## src/rtl/key_debounce.sv

```systemverilog
// rtl/key_debounce.sv - per-key push-button debouncer with press/release strobes
// Two-flop synchronizer feeding one four-state FSM and stability counter per key.
module key_debounce #(
  parameter int NUM_KEYS        = 2,
  parameter int DEBOUNCE_CYCLES = 50000
) (
  input  logic                clk,
  input  logic                reset_n,
  input  logic [NUM_KEYS-1:0] key_n_raw,
  output logic [NUM_KEYS-1:0] key_level,
  output logic [NUM_KEYS-1:0] press_pulse,
  output logic [NUM_KEYS-1:0] release_pulse
);

  localparam int CW = $clog2(DEBOUNCE_CYCLES);
  localparam logic [CW-1:0] CNT_LAST = CW'(DEBOUNCE_CYCLES - 1);

  typedef enum logic [1:0] {
    RELEASED,
    PRESS_WAIT,
    PRESSED,
    RELEASE_WAIT
  } state_t;

  logic [NUM_KEYS-1:0] sync_q1;
  logic [NUM_KEYS-1:0] sync_q2;
  logic [NUM_KEYS-1:0] s;

  // Synchronizer idles at 1 so a reset looks like all keys released.
  always_ff @(posedge clk or negedge reset_n) begin
    if (!reset_n) begin
      sync_q1 <= '1;
      sync_q2 <= '1;
    end else begin
      sync_q1 <= key_n_raw;
      sync_q2 <= sync_q1;
    end
  end

  assign s = ~sync_q2;

  for (genvar i = 0; i < NUM_KEYS; i++) begin : g_key
    state_t        state;
    logic [CW-1:0] cnt;
    logic          level_q;
    logic          press_q;
    logic          release_q;

    always_ff @(posedge clk or negedge reset_n) begin
      if (!reset_n) begin
        state     <= RELEASED;
        cnt       <= '0;
        level_q   <= 1'b0;
        press_q   <= 1'b0;
        release_q <= 1'b0;
      end else begin
        press_q   <= 1'b0;
        release_q <= 1'b0;
        case (state)
          RELEASED: begin
            if (s[i]) begin
              state <= PRESS_WAIT;
              cnt   <= '0;
            end
          end
          PRESS_WAIT: begin
            if (!s[i]) begin
              state <= RELEASED;
              cnt   <= '0;
            end else if (cnt == CNT_LAST) begin
              // Level and strobe update on the same edge as the state change.
              state   <= PRESSED;
              level_q <= 1'b1;
              press_q <= 1'b1;
            end else begin
              cnt <= cnt + CW'(1);
            end
          end
          PRESSED: begin
            if (!s[i]) begin
              state <= RELEASE_WAIT;
              cnt   <= '0;
            end
          end
          RELEASE_WAIT: begin
            if (s[i]) begin
              state <= PRESSED;
              cnt   <= '0;
            end else if (cnt == CNT_LAST) begin
              state     <= RELEASED;
              level_q   <= 1'b0;
              release_q <= 1'b1;
            end else begin
              cnt <= cnt + CW'(1);
            end
          end
          default: begin
            state   <= RELEASED;
            cnt     <= '0;
            level_q <= 1'b0;
          end
        endcase
      end
    end

    assign key_level[i]     = level_q;
    assign press_pulse[i]   = press_q;
    assign release_pulse[i] = release_q;
  end

endmodule

```

## config.mk

```make
export PLATFORM = asap7
export DESIGN_NAME = key_debounce
export DESIGN_NICKNAME = d
export VERILOG_FILES = /design/src/rtl/key_debounce.sv
export SDC_FILE = /design/constraint.sdc
export NUM_CORES = 1
export LEC_CHECK = 0
export BUFFER_PORTS_ARGS = -buffer_cell BUFx2_ASAP7_75t_R
export CORE_ASPECT_RATIO = 0.9
export CORE_MARGIN = 1
export CORE_UTILIZATION = 35
export CORNER = TC
export CTS_CLUSTER_SIZE = 12
export DETAILED_ROUTE_END_ITERATION = 10
export PLACE_DENSITY_LB_ADDON = 0.15
export SLEW_MARGIN = 5
export SYNTH_ARGS = -nofsm -noshare
export SYNTH_HDL_FRONTEND = slang
export SYNTH_SLANG_ARGS = --single-unit
```

## constraint.sdc

```tcl
# times in ps, capacitances in fF
create_clock -name clk -period 335 [get_ports clk]
set_input_delay 67 -clock clk [delete_from_list [all_inputs] [get_ports clk]]
set_output_delay 67 -clock clk [all_outputs]
set_load 2 [all_outputs]
```

After elaboration in Yosys (flattened, before gate mapping)
Cells that the tools add are included.
W data, S select, Z words.
{"block": "classes", "add_sub_neg": 2, "eq_ne": 24, "n_mux": 46, "n_bitwise": 1, "n_reduce_logical": 10}
{"op": "$mux W16", "count": 10}
{"op": "$pmux W16 S4", "count": 2}
{"op": "$add A16 B1 Y16 const B", "count": 2}
{"op": "$eq A16 B16 Y1 const B", "count": 2}
{"op": "$mux W2", "count": 12}
{"op": "$ne A2 B2 Y1 const B", "count": 12}
{"op": "$mux W1", "count": 18}
{"op": "$pmux W2 S4", "count": 2}
{"op": "$ne A3 B3 Y1 const B", "count": 4}
{"op": "$reduce_and A5 Y1", "count": 2}
{"op": "$eq A2 B2 Y1 const B", "count": 4}
{"op": "$reduce_and A4 Y1", "count": 2}
{"op": "$eq A2 B1 Y1 const B", "count": 2}
{"op": "$logic_not A2 Y1", "count": 2}
{"op": "$pmux W1 S2", "count": 2}
{"op": "$reduce_and A2 Y1", "count": 2}
{"op": "$reduce_bool A2 Y1", "count": 2}
{"op": "$not A2 Y2", "count": 1}
{"block": "totals", "regBits": 46, "in_bits": 4, "output_inout_bits": 6}

Logic depth before layout (Yosys ltp)
Gate-level depths: netlist of the first run.
{"block": "logic_depth", "depth_word": 4, "ltp_mapped": 6}

Least setup slack after synthesis of the first run
No wires, ideal clock.
{"block": "synth_path", "kind": "reg2reg", "from": "register g_key[1].cnt[0]", "to": "register g_key[1].cnt[14]", "setup_ps": 18.8, "arrival_time_ps": 287.6, "required_time_ps": 316.2, "slack_ps": 28.7, "path_stages_with_launch": 6, "n_path_buf": 0, "period_less_slack_ps": 306.3, "cell_sequence": "DFFASRHQNx1 > OR4x2 > AO211x2 > OR5x1 > XOR2x2 > AND2x2"}
{"block": "synth_via", "elab_chain_len": 4, "word_cells_on_any_way": 6}
{"item": "start, declared", "line": "44", "rtl": "logic [CW-1:0] cnt;"}
{"item": "start signal, assigned", "line": "76", "rtl": "cnt <= cnt + CW'(1);"}
{"item": "start signal, assigned", "line": "94", "rtl": "cnt <= cnt + CW'(1);"}
{"item": "$add A16 B1 Y16 / $eq A16 B16 Y1 (equally long branches)"}
{"item": "$mux W16 *", "line": "70, 89"}
{"item": "$mux W16, on equally long branches", "line": "86, 67"}
{"item": "$pmux W16 S4 *", "line": "59", "rtl": "case (state)"}
Mark *: on every way between the ends. The rest lies on a longest branch, timed or not.
A chain may end at the register's enable or synchronous reset.

Final worst setup path of the first run
{"block": "layout_path", "from": "register g_key[0].cnt[0]", "to": "register g_key[0].cnt[8]"}
{"block": "layout_via", "elab_chain_len": 4, "word_cells_on_any_way": 6}
{"item": "start, declared", "line": "44"}
{"item": "start signal, assigned", "line": "76"}
{"item": "start signal, assigned", "line": "94"}
{"item": "$add A16 B1 Y16 / $eq A16 B16 Y1 (equally long branches)"}
{"item": "$mux W16 *", "line": "70, 89"}
{"item": "$mux W16, on equally long branches", "line": "86, 67"}
{"item": "$pmux W16 S4 *", "line": "59"}
Marks and branches as above.

==> results of run 1 <==
## flip-flops by register name, summed over array words and instances (netlist names)
register / cells
g_key.state: 4
sync_q2: 2
g_key.level_q: 2
g_key.cnt: 32
g_key.press_q: 2
sync_q1: 2
g_key.release_q: 2
## logic make-up after synthesis
family	Yosys count	share of synthesized area, %
other cells	1	0.1225
simple gates	113	29.66
buf+inv	45	6.699
compound gates	35	11.07
xor+xnor	8	3.595
flops	46	48.86
## worst paths after layout
| path | start | to | slack [ps] | cells after the start |
|---|---|---|---|---|
| min in group clk | key_n_raw[0] | sync_q1[0] | 20 | 2 |
| worst max register to register | g_key[0].cnt[0] | g_key[0].cnt[8] | 22 | 5 |
| max in group asynchronous | reset_n | g_key[0].cnt[13] | 233 | 2 |
| worst max-delay path | g_key[0].cnt[0] | g_key[0].cnt[8] | 22 | 5 |
| worst min register to register | sync_q1[0] | sync_q2[0] | 44 | 1 |
| worst min-delay path | reset_n | g_key[1].cnt[2] | 19 | 1 |
## power breakdown
part,switching [mW],leakage (nW),total [mW],internal [mW]
Sequential,0.00317,6.74,0.0992,0.0961
Clock,0.0507,1.06,0.0958,0.0451
Combinational,0.0160,20.3,0.0234,0.00743
## cell type report
| class | count | area [µm²] | area share, % |
|---|---|---|---|
| Tap cell | 70 | 2.041 | 4.961 |
| Tie cell | 46 | 2.012 | 4.890 |
| Sequential cell | 46 | 17.44 | 42.38 |
| Inverter | 33 | 1.443 | 3.508 |
| Timing Repair Buffer | 19 | 1.502 | 3.650 |
| Multi-Input combinational cell | 156 | 15.82 | 38.45 |
| Clock buffer | 8 | 0.8894 | 2.162 |
## cell usage after synthesis
cell type,n
DFFASRHQNx1,46
INVx1,33
AND3x1,26
NAND2x1,20
OR3x1,14
OR4x1,14
AO21x1,11
BUFx2,11
AND2x2,9
NOR2x1,9
OAI21x1,9
OR2x2,8
OA211x2,7
XOR2x2,5
OR5x1,4
AOI21x1,3
OA21x2,3
XNOR2x2,3
AO211x2,2
NOR3x1,2
OR2x4,2
AND4x1,1
AND4x2,1
AND5x1,1
BUFx6f,1
NAND3x1,1
OR4x2,1
TIEHIx1,1
## per-layer routing
layer  share of wire, %  routed length (µm)  up-vias
M1                    -                   -      905
M7                    0                   0        -
M4                  4.5                  26        8
M2                   49                 284     1313
M6                    0                   0        0
M3                   45                 258       63
M5                  1.6                   9        0
## stage by stage
stage	cell area, µm²	instances	utilization, %	power [mW]
floorplan	37.66	293	-	0.1195
global placement	40.11	368	40.10	0.1260
detailed placement	40.11	368	40.10	0.1260
CTS	41.00	376	40.99	0.2221
global route	41.14	378	41.14	0.2283
finish	41.14	378	41.14	0.2185
## critical path, delay by kind of cell, from the launching register on
kind / cells / cell delay, ps
compound gates: 1 / 44
flops: 1 / 85
simple gates: 3 / 129
xor+xnor: 1 / 37
==> flow_metrics.py, run 1 <==
metrics = {
    "synthesis": {
        "synth_area_um2": 35.69,
        "yosys_warnings": 1,
        "synth_top_area_cell": "DFFASRHQNx1",
        "synth_top_area_share_pct": 48.86,
        "yosysSeqAreaShare_pct": 48.86,
        "postSynthCellCount": 248,
        "synth_seq_cells": 46,
        "syn_area_per_cell_um2": 0.1439,
        "synth_cell_types": 28,
        "ys_top_cells_by_area": "DFFASRHQNx1, AND3x1, NAND2x1, INVx1, OR4x1",
    },
    "power_and_ir_drop": {
        "powerDensity_nw_per_um2": 5310,
        "vdd_drop_max_mv": 3.424,
        "p_leak_nw": 28.09,
    },
    "cts": {
        "clock-root-buffer": "BUFx2",
        "numCtsBuffers": 5,
        "tritoncts": "built",
        "clock_sinks": 46,
        "path_clk_slew_ps": 39,
        "clkLatencyLatePin_ps": 56,
        "cts_hold_buffers": 0,
        "clock_path_buffers": 2,
        "cts_setup_buffers": 0,
        "ctsHtreeMaxLevel": 2,
        "cts_resized": 0,
    },
    "route": {
        "viasPerCell": 6.056,
        "vias": 2289,
        "first_pass_iters": 3,
        "routedWlPerCell_um": 1.532,
        "drt.antenna.violating_nets": 0,
        "routed_wl_um": 579,
        "first_iter_violations": 77,
        "drc": 0,
    },
    "cells_and_area": {
        "area_delta_synth_final_pct": 15.28,
        "n_antenna_cell": 0,
        "mostFrequentLayoutCells": "DFFASRHQNx1, TIEHIx1, INVx1",
        "nets": 311,
        "fill_cells": 544,
        "drive_gt1_share_pct": 22.08,
    },
    "global_route": {
        "use_m4_pct": 1.423,
        "busiest_layer": "M2",
        "track_usage_pct": 5.126,
        "overflow": 0,
        "first_global_vias": 2100,
        "grt_max_degree": 25,
        "m2_usage_pct": 13.28,
        "use_m3_pct": 9.176,
        "grt_pass1_wl_um": 987,
    },
    "placed_design": {
        "pre_cts_ws_ps": 33.28,
        "io_buffers": 9,
        "place_hpwl_um": 422.2,
        "place_congestion": 0.5043,
    },
    "die": {
        "start_util_pct": 35.69,
        "die_w_um": 12.64,
        "die_y_um": 11.58,
        "coreArea_um2": 100.0,
        "io-pin-count": 10,
        "die_area_um2": 146.4,
        "row_count": 35,
    },
    "sta": {
        "slew_violations": 0,
        "fin_hold_ws_ps": 19.06,
        "min_period_ps": 313.4,
        "hold_viol_final": 0,
        "setup-tns-final_ps": 0,
        "rsz0062_at_grt": "false",
        "setup_viol": 0,
        "max_freq_mhz": 3190,
        "skew_ps": 5.069,
        "setup_ws_ps": 21.55,
        "timing.final.crit_share_pct": 93.57,
        "max_slew.worst_pin.slew_ps": 114.9,
        "slew_headroom_pct": 64.11,
    },
    "setup_path": {
        "setup.worst_path.class": "flip-flop to flip-flop",
        "path_cells": "OR5x1 -> AO211x2 -> OR3x1 -> XOR2x2 -> AND2x2",
        "cp_slowest_cell": "DFFASRHQNx1",
        "required_ps": 376,
        "slowest_delay_ps": 85,
        "worstPathArrival_ps": 354,
        "critPathCaptureType": "flip-flop",
        "cp_max_fo": 9,
        "cp-start-kind": "flip-flop",
    },
    "flow_run": {
        "cap_violations": 0,
    },
    "min_path": {
        "min_path_type": "input pin to async pin",
    },
    "outcome": {
        "status": "finished clean",
    },
}
Power figures use the tool's default switching activity.
==> run 2: changes to the inputs <==
--- a/config.mk
+++ b/config.mk
@@ -5,6 +5,7 @@
 export SDC_FILE = /design/constraint.sdc
 export NUM_CORES = 1
 export LEC_CHECK = 0
+export ABC_CLOCK_PERIOD_IN_PS = 335
 export BUFFER_PORTS_ARGS = -buffer_cell BUFx2_ASAP7_75t_R
 export CORE_ASPECT_RATIO = 0.9
 export CORE_MARGIN = 1
@@ -12,7 +13,6 @@
 export CORNER = TC
 export CTS_CLUSTER_SIZE = 12
 export DETAILED_ROUTE_END_ITERATION = 10
-export PLACE_DENSITY_LB_ADDON = 0.15
 export SLEW_MARGIN = 5
 export SYNTH_ARGS = -nofsm -noshare
 export SYNTH_HDL_FRONTEND = slang
==> run 2 against run 1 <==
- global-route usage shrank 0.29 points
- clock skew up 0.89 ps
- final area fell by 1.1%
- register-to-register slack improved by 6 ps
- flip-flop and latch count did not move
- final cell count shrank 0.53%
- critical endpoint unchanged
- largest cell class unchanged
- core utilization fell by 0.47 points
==> flow_metrics.py, run 2 (synthesis gave the netlist of run 1 again) <==
metrics = {
    "outcome": {
        "status": "finished clean",
    },
    "setup_path": {
        "required_ps": 378,
        "critPathCaptureType": "flip-flop",
        "worstPathArrival_ps": 350,
        "r2r_slack_ps": 27,
        "cp_max_fo": 9,
        "setup.worst_path.class": "flip-flop to flip-flop",
        "cp_slowest_cell": "DFFASRHQNx1",
        "cp-start-kind": "flip-flop",
        "path_cells": "OR5x1 -> AO211x2 -> OR3x1 -> XOR2x2 -> AND2x2",
        "slowest_delay_ps": 85,
    },
    "placed_design": {
        "io_buffers": 9,
        "pre_cts_ws_ps": 34.82,
        "place_congestion": 0.5165,
        "place_hpwl_um": 409,
    },
    "die": {
        "row_count": 35,
        "die_w_um": 12.64,
        "io-pin-count": 10,
        "die_y_um": 11.58,
        "coreArea_um2": 100.0,
        "die_area_um2": 146.4,
        "start_util_pct": 35.69,
    },
    "sta": {
        "setup_ws_ps": 27.22,
        "slew_headroom_pct": 50.37,
        "min_period_ps": 307.8,
        "max_slew.worst_pin.slew_ps": 158.8,
        "slew_violations": 0,
        "hold_viol_final": 0,
        "max_freq_mhz": 3249,
        "setup-tns-final_ps": 0,
        "timing.final.crit_share_pct": 91.87,
        "skew_ps": 5.957,
        "setup_viol": 0,
        "rsz0062_at_grt": "false",
    },
    "route": {
        "drc": 0,
        "first_pass_iters": 3,
        "viasPerCell": 6.106,
        "drt.antenna.violating_nets": 0,
        "routed_wl_um": 559,
        "routedWlPerCell_um": 1.487,
        "first_iter_violations": 44,
        "vias": 2296,
    },
    "cts": {
        "clkLatencyLatePin_ps": 57,
        "numCtsBuffers": 5,
        "ctsHtreeMaxLevel": 2,
        "tritoncts": "built",
        "clock-root-buffer": "BUFx2",
        "clock_sinks": 46,
        "path_clk_slew_ps": 42,
        "clock_path_buffers": 2,
        "cts_setup_buffers": 0,
    },
    "cells_and_area": {
        "mostFrequentLayoutCells": "DFFASRHQNx1, TIEHIx1, INVx1",
        "reg_top3": "g_key.cnt (32), g_key.state (4)",
        "n_antenna_cell": 0,
        "fill_cells": 537,
        "largest_register": "g_key.cnt",
        "drive_gt1_share_pct": 21.57,
        "final_core_util_pct": 40.67,
        "largest_reg_flops": 32,
        "area_delta_synth_final_pct": 13.97,
        "nets": 309,
    },
    "power_and_ir_drop": {
        "switching_share_pct": 36.86,
        "vdd_drop_max_mv": 1.565,
        "pwr-share-comb_pct": 11.6,
        "clkPwrFrac_pct": 37.9,
        "p_leak_nw": 27.42,
        "powerDensity_nw_per_um2": 4827,
        "power_uw": 196.4,
        "seq_power_share_pct": 50.5,
        "internal_power_uw": 124.0,
        "p_sw_uw": 72.39,
    },
    "global_route": {
        "overflow": 0,
        "grt_max_degree": 35,
        "track_usage_pct": 4.834,
        "grt_pass1_wl_um": 949,
        "first_global_vias": 2050,
    },
    "flow_run": {
        "cap_violations": 0,
    },
    "min_path": {
        "min_path_type": "input pin to flip-flop",
    },
}
[run 2: cell type report]
type / instances / area (µm²) / share of cell area [%]
clock buffer: 6 / 0.4374 / 1.075
inverter: 33 / 1.443 / 3.548
clock inverter: 2 / 0.1604 / 0.3943
timing repair buffer: 17 / 1.327 / 3.262
sequential: 46 / 17.44 / 42.87
tie: 46 / 2.012 / 4.946
multi-input combinational: 156 / 15.82 / 38.89
tap: 70 / 2.041 / 5.018
[run 2: timing repair]
item                                   in CTS  in global routing
endpoints found under the hold margin       0                  2
hold buffers                                0                  2
resized for setup                           0                  0
[run 2: layer usage]
layer	up-vias	wire length [µm]	global-route usage, %
M7	-	0	0
M6	0	0	0
M5	0	10	1.408
M2	1305	258	12.38
M3	83	256	8.989
M1	901	-	-
M4	7	33	0.9667
[run 2: worst paths after layout]
| kind | from | endpoint | depth (start not counted) |
|---|---|---|---|
| max | g_key[0].cnt[0] | g_key[0].cnt[8] | 5 |
| min | key_n_raw[0] | sync_q1[0] | 2 |
| max reg2reg | g_key[0].cnt[0] | g_key[0].cnt[8] | 5 |
| min reg2reg | sync_q1[0] | sync_q2[0] | 1 |
| max in group asynchronous | reset_n | g_key[0].cnt[4] | 2 |
| min in group asynchronous | reset_n | g_key[0].cnt[11] | 1 |
[run 2: power groups by stage]
stage / registers (mW) / logic [mW] / clock network [mW]
2_1_floorplan: 0.103 / 0.0169 / 0
3_3_place_gp: 0.103 / 0.0223 / 0
3_5_place_dp: 0.103 / 0.0224 / 0
4_1_cts: 0.0991 / 0.0225 / 0.0777
5_1_grt: 0.0994 / 0.0246 / 0.0817
6_report: 0.0991 / 0.0228 / 0.0744
[run 2: through the flow]
stage               hold WS, ps  cell area (µm²)  instances
global placement          46.73            39.93        366
finish                    19.82            40.68        376
detailed placement        47.27            39.93        366
CTS                      0.4287            40.53        374
global route              16.08            40.68        376
floorplan                 40.33            37.66        293
[run 2: worst max-delay path: cells and delay by family (launching register included)]
family | cells | cell delay (ps)
simple gates | 3 | 128
flops | 1 | 85
compound gates | 1 | 42
xor+xnor | 1 | 37
==> run 3: changes to the inputs <==
--- a/config.mk
+++ b/config.mk
@@ -8,11 +8,13 @@
 export ABC_CLOCK_PERIOD_IN_PS = 335
 export BUFFER_PORTS_ARGS = -buffer_cell BUFx2_ASAP7_75t_R
 export CORE_ASPECT_RATIO = 0.9
-export CORE_MARGIN = 1
+export CORE_MARGIN = 1.2
 export CORE_UTILIZATION = 35
 export CORNER = TC
 export CTS_CLUSTER_SIZE = 12
 export DETAILED_ROUTE_END_ITERATION = 10
+export PLACE_DENSITY_LB_ADDON = 0.08
+export REMOVE_ABC_BUFFERS = 1
 export SLEW_MARGIN = 5
 export SYNTH_ARGS = -nofsm -noshare
 export SYNTH_HDL_FRONTEND = slang
==> run 3 against run 2 <==
- hold slack worse by 3.0 ps
- largest power group unchanged
- fmax fell by 0.17%
- clock skew grew 1.2 ps
==> flow_metrics.py, run 3 (synthesis gave the netlist of run 1 again) <==
metrics = {
    "outcome": {
        "status": "finished clean",
    },
    "global_route": {
        "track_usage_pct": 4.869,
        "first_global_vias": 2054,
        "grt_pass1_wl_um": 1002,
        "grt_max_degree": 27,
        "overflow": 0,
    },
    "die": {
        "die_w_um": 13.04,
        "die_area_um2": 156.3,
        "row_count": 34,
        "io-pin-count": 10,
        "start_util_pct": 36.73,
        "die_y_um": 11.98,
        "coreArea_um2": 97.16,
    },
    "cts": {
        "clock-root-buffer": "BUFx2",
        "cts_hold_buffers": 2,
        "path_clk_slew_ps": 48,
        "tritoncts": "built",
        "clkLatencyLatePin_ps": 60,
        "clock_sinks": 46,
        "clock_path_buffers": 2,
        "ctsHtreeMaxLevel": 2,
        "numCtsBuffers": 5,
        "cts_setup_buffers": 0,
        "cts_resized": 0,
    },
    "setup_path": {
        "required_ps": 381,
        "critPathCaptureType": "flip-flop",
        "slowest_delay_ps": 87,
        "crit_end": "g_key[0].cnt[8]",
        "crit_path_start": "g_key[0].cnt[0]",
        "r2r_start": "g_key[0].cnt[0]",
        "path_cells": "OR5x1 -> AO211x2 -> OR3x1 -> XOR2x2 -> AND2x2",
        "cp-start-kind": "flip-flop",
        "setup.worst_path.class": "flip-flop to flip-flop",
        "cp_max_fo": 9,
        "worstRegToRegCells": 5,
        "r2r_slack_ps": 27,
        "r2r_end": "g_key[0].cnt[8]",
        "cp_slowest_cell": "DFFASRHQNx1",
        "worstPathArrival_ps": 354,
    },
    "sta": {
        "max_slew.worst_pin.slew_ps": 128.7,
        "max_freq_mhz": 3243,
        "setup-tns-final_ps": 0,
        "setup_viol": 0,
        "hold_viol_final": 0,
        "min_period_ps": 308.3,
        "slew_headroom_pct": 59.79,
        "timing.final.crit_share_pct": 92.03,
        "rsz0062_at_grt": "false",
        "slew_violations": 0,
        "fin_hold_ws_ps": 16.77,
        "skew_ps": 7.110,
    },
    "cells_and_area": {
        "reg_top3": "g_key.cnt (32), g_key.state (4)",
        "largest_register": "g_key.cnt",
        "mostFrequentLayoutCells": "DFFASRHQNx1, TIEHIx1, INVx1",
        "largest_reg_flops": 32,
        "area_delta_synth_final_pct": 14.26,
        "n_antenna_cell": 0,
        "nets": 310,
        "drive_gt1_share_pct": 21.82,
    },
    "power_and_ir_drop": {
        "internal_power_uw": 124.3,
        "switching_share_pct": 39.29,
        "p_sw_uw": 80.47,
        "seq_power_share_pct": 48.4,
        "clkPwrFrac_pct": 40.2,
        "vdd_drop_max_mv": 2.097,
        "pwr-share-comb_pct": 11.4,
        "powerDensity_nw_per_um2": 5023,
        "p_leak_nw": 27.66,
    },
    "placed_design": {
        "io_buffers": 9,
        "place_congestion": 0.5501,
        "place_hpwl_um": 434.4,
    },
    "route": {
        "drt.antenna.violating_nets": 0,
        "routed_wl_um": 610,
        "drc": 0,
        "routedWlPerCell_um": 1.627,
        "first_iter_violations": 61,
        "viasPerCell": 6.205,
        "first_pass_iters": 2,
        "vias": 2327,
    },
    "min_path": {
        "min_path_type": "input pin to flip-flop",
    },
    "flow_run": {
        "cap_violations": 0,
    },
}
run 3: changes by cell type in the layout (fill, tap and decap cells not counted):
cell / previous run / this run
INVx3: 1 / 0
BUFx2: 17 / 16
BUFx3: 6 / 7
INVx5: 0 / 1
INVx6: 0 / 1
run 3: area by class of cell:
cell class / instances / area (µm²)
Clock buffer: 5 / 0.3645
Clock inverter: 3 / 0.3062
Fill cell: 519 / 56.38
Inverter: 33 / 1.443
Multi-Input combinational cell: 156 / 15.82
Sequential cell: 46 / 17.44
Tap cell: 68 / 1.983
Tie cell: 46 / 2.012
Timing Repair Buffer: 18 / 1.414
run 3: power groups by stage:
| stage | Combinational [mW] | Clock (mW) | Sequential (mW) |
|---|---|---|---|
| 6_report | 0.0234 | 0.0823 | 0.0992 |
| 4_1_cts | 0.0235 | 0.0854 | 0.0992 |
| 3_5_place_dp | 0.0229 | 0 | 0.103 |
| 5_1_grt | 0.0250 | 0.0898 | 0.0995 |
| 3_3_place_gp | 0.0231 | 0 | 0.103 |
| 2_1_floorplan | 0.0149 | 0 | 0.104 |
run 3: per-stage QoR:
stage	instances	util [%]	total power, mW	cell area, µm²	setup slack [ps]
after global placement	365	41.13	0.1261	39.96	36.46
after detailed placement	365	41.13	0.1259	39.96	34.10
after floorplan	281	-	0.1185	36.71	28.51
after CTS	375	41.97	0.2081	40.78	25.84
final	375	41.97	0.2048	40.78	26.68
after global routing	375	41.97	0.2144	40.78	18.57
run 3: worst max-delay path: cells and delay by family, from the launching register on:
family / cells / cell delay [ps]
xor gates and xnor gates: 1 / 37
and+or+nand+nor: 3 / 128
AOI/OAI and AO/OA: 1 / 42
DFF: 1 / 87
run 3: metal layers:
metal | global-route usage [%] | wire length [µm] | up-vias
M3 | 8.819 | 279 | 81
M5 | 0.8951 | 5 | 0
M4 | 1.698 | 44 | 7
M6 | 0 | 0 | 0
M2 | 12.52 | 281 | 1336
M1 | - | - | 903
M7 | 0 | 0 | -
run 3: how the worst min path moves through the flow:
stage	start	endpoint	slack (ps)	cells after the start
3_5_place_dp	sync_q1[0]	sync_q2[0]	48	1
6_report	key_n_raw[1]	sync_q1[1]	17	2
2_1_floorplan	reset_n	sync_q1[0]	40	0
5_1_grt	key_n_raw[1]	sync_q1[1]	12	2
4_1_cts	key_n_raw[0]	sync_q1[0]	15	2
3_3_place_gp	sync_q1[0]	sync_q2[0]	47	1
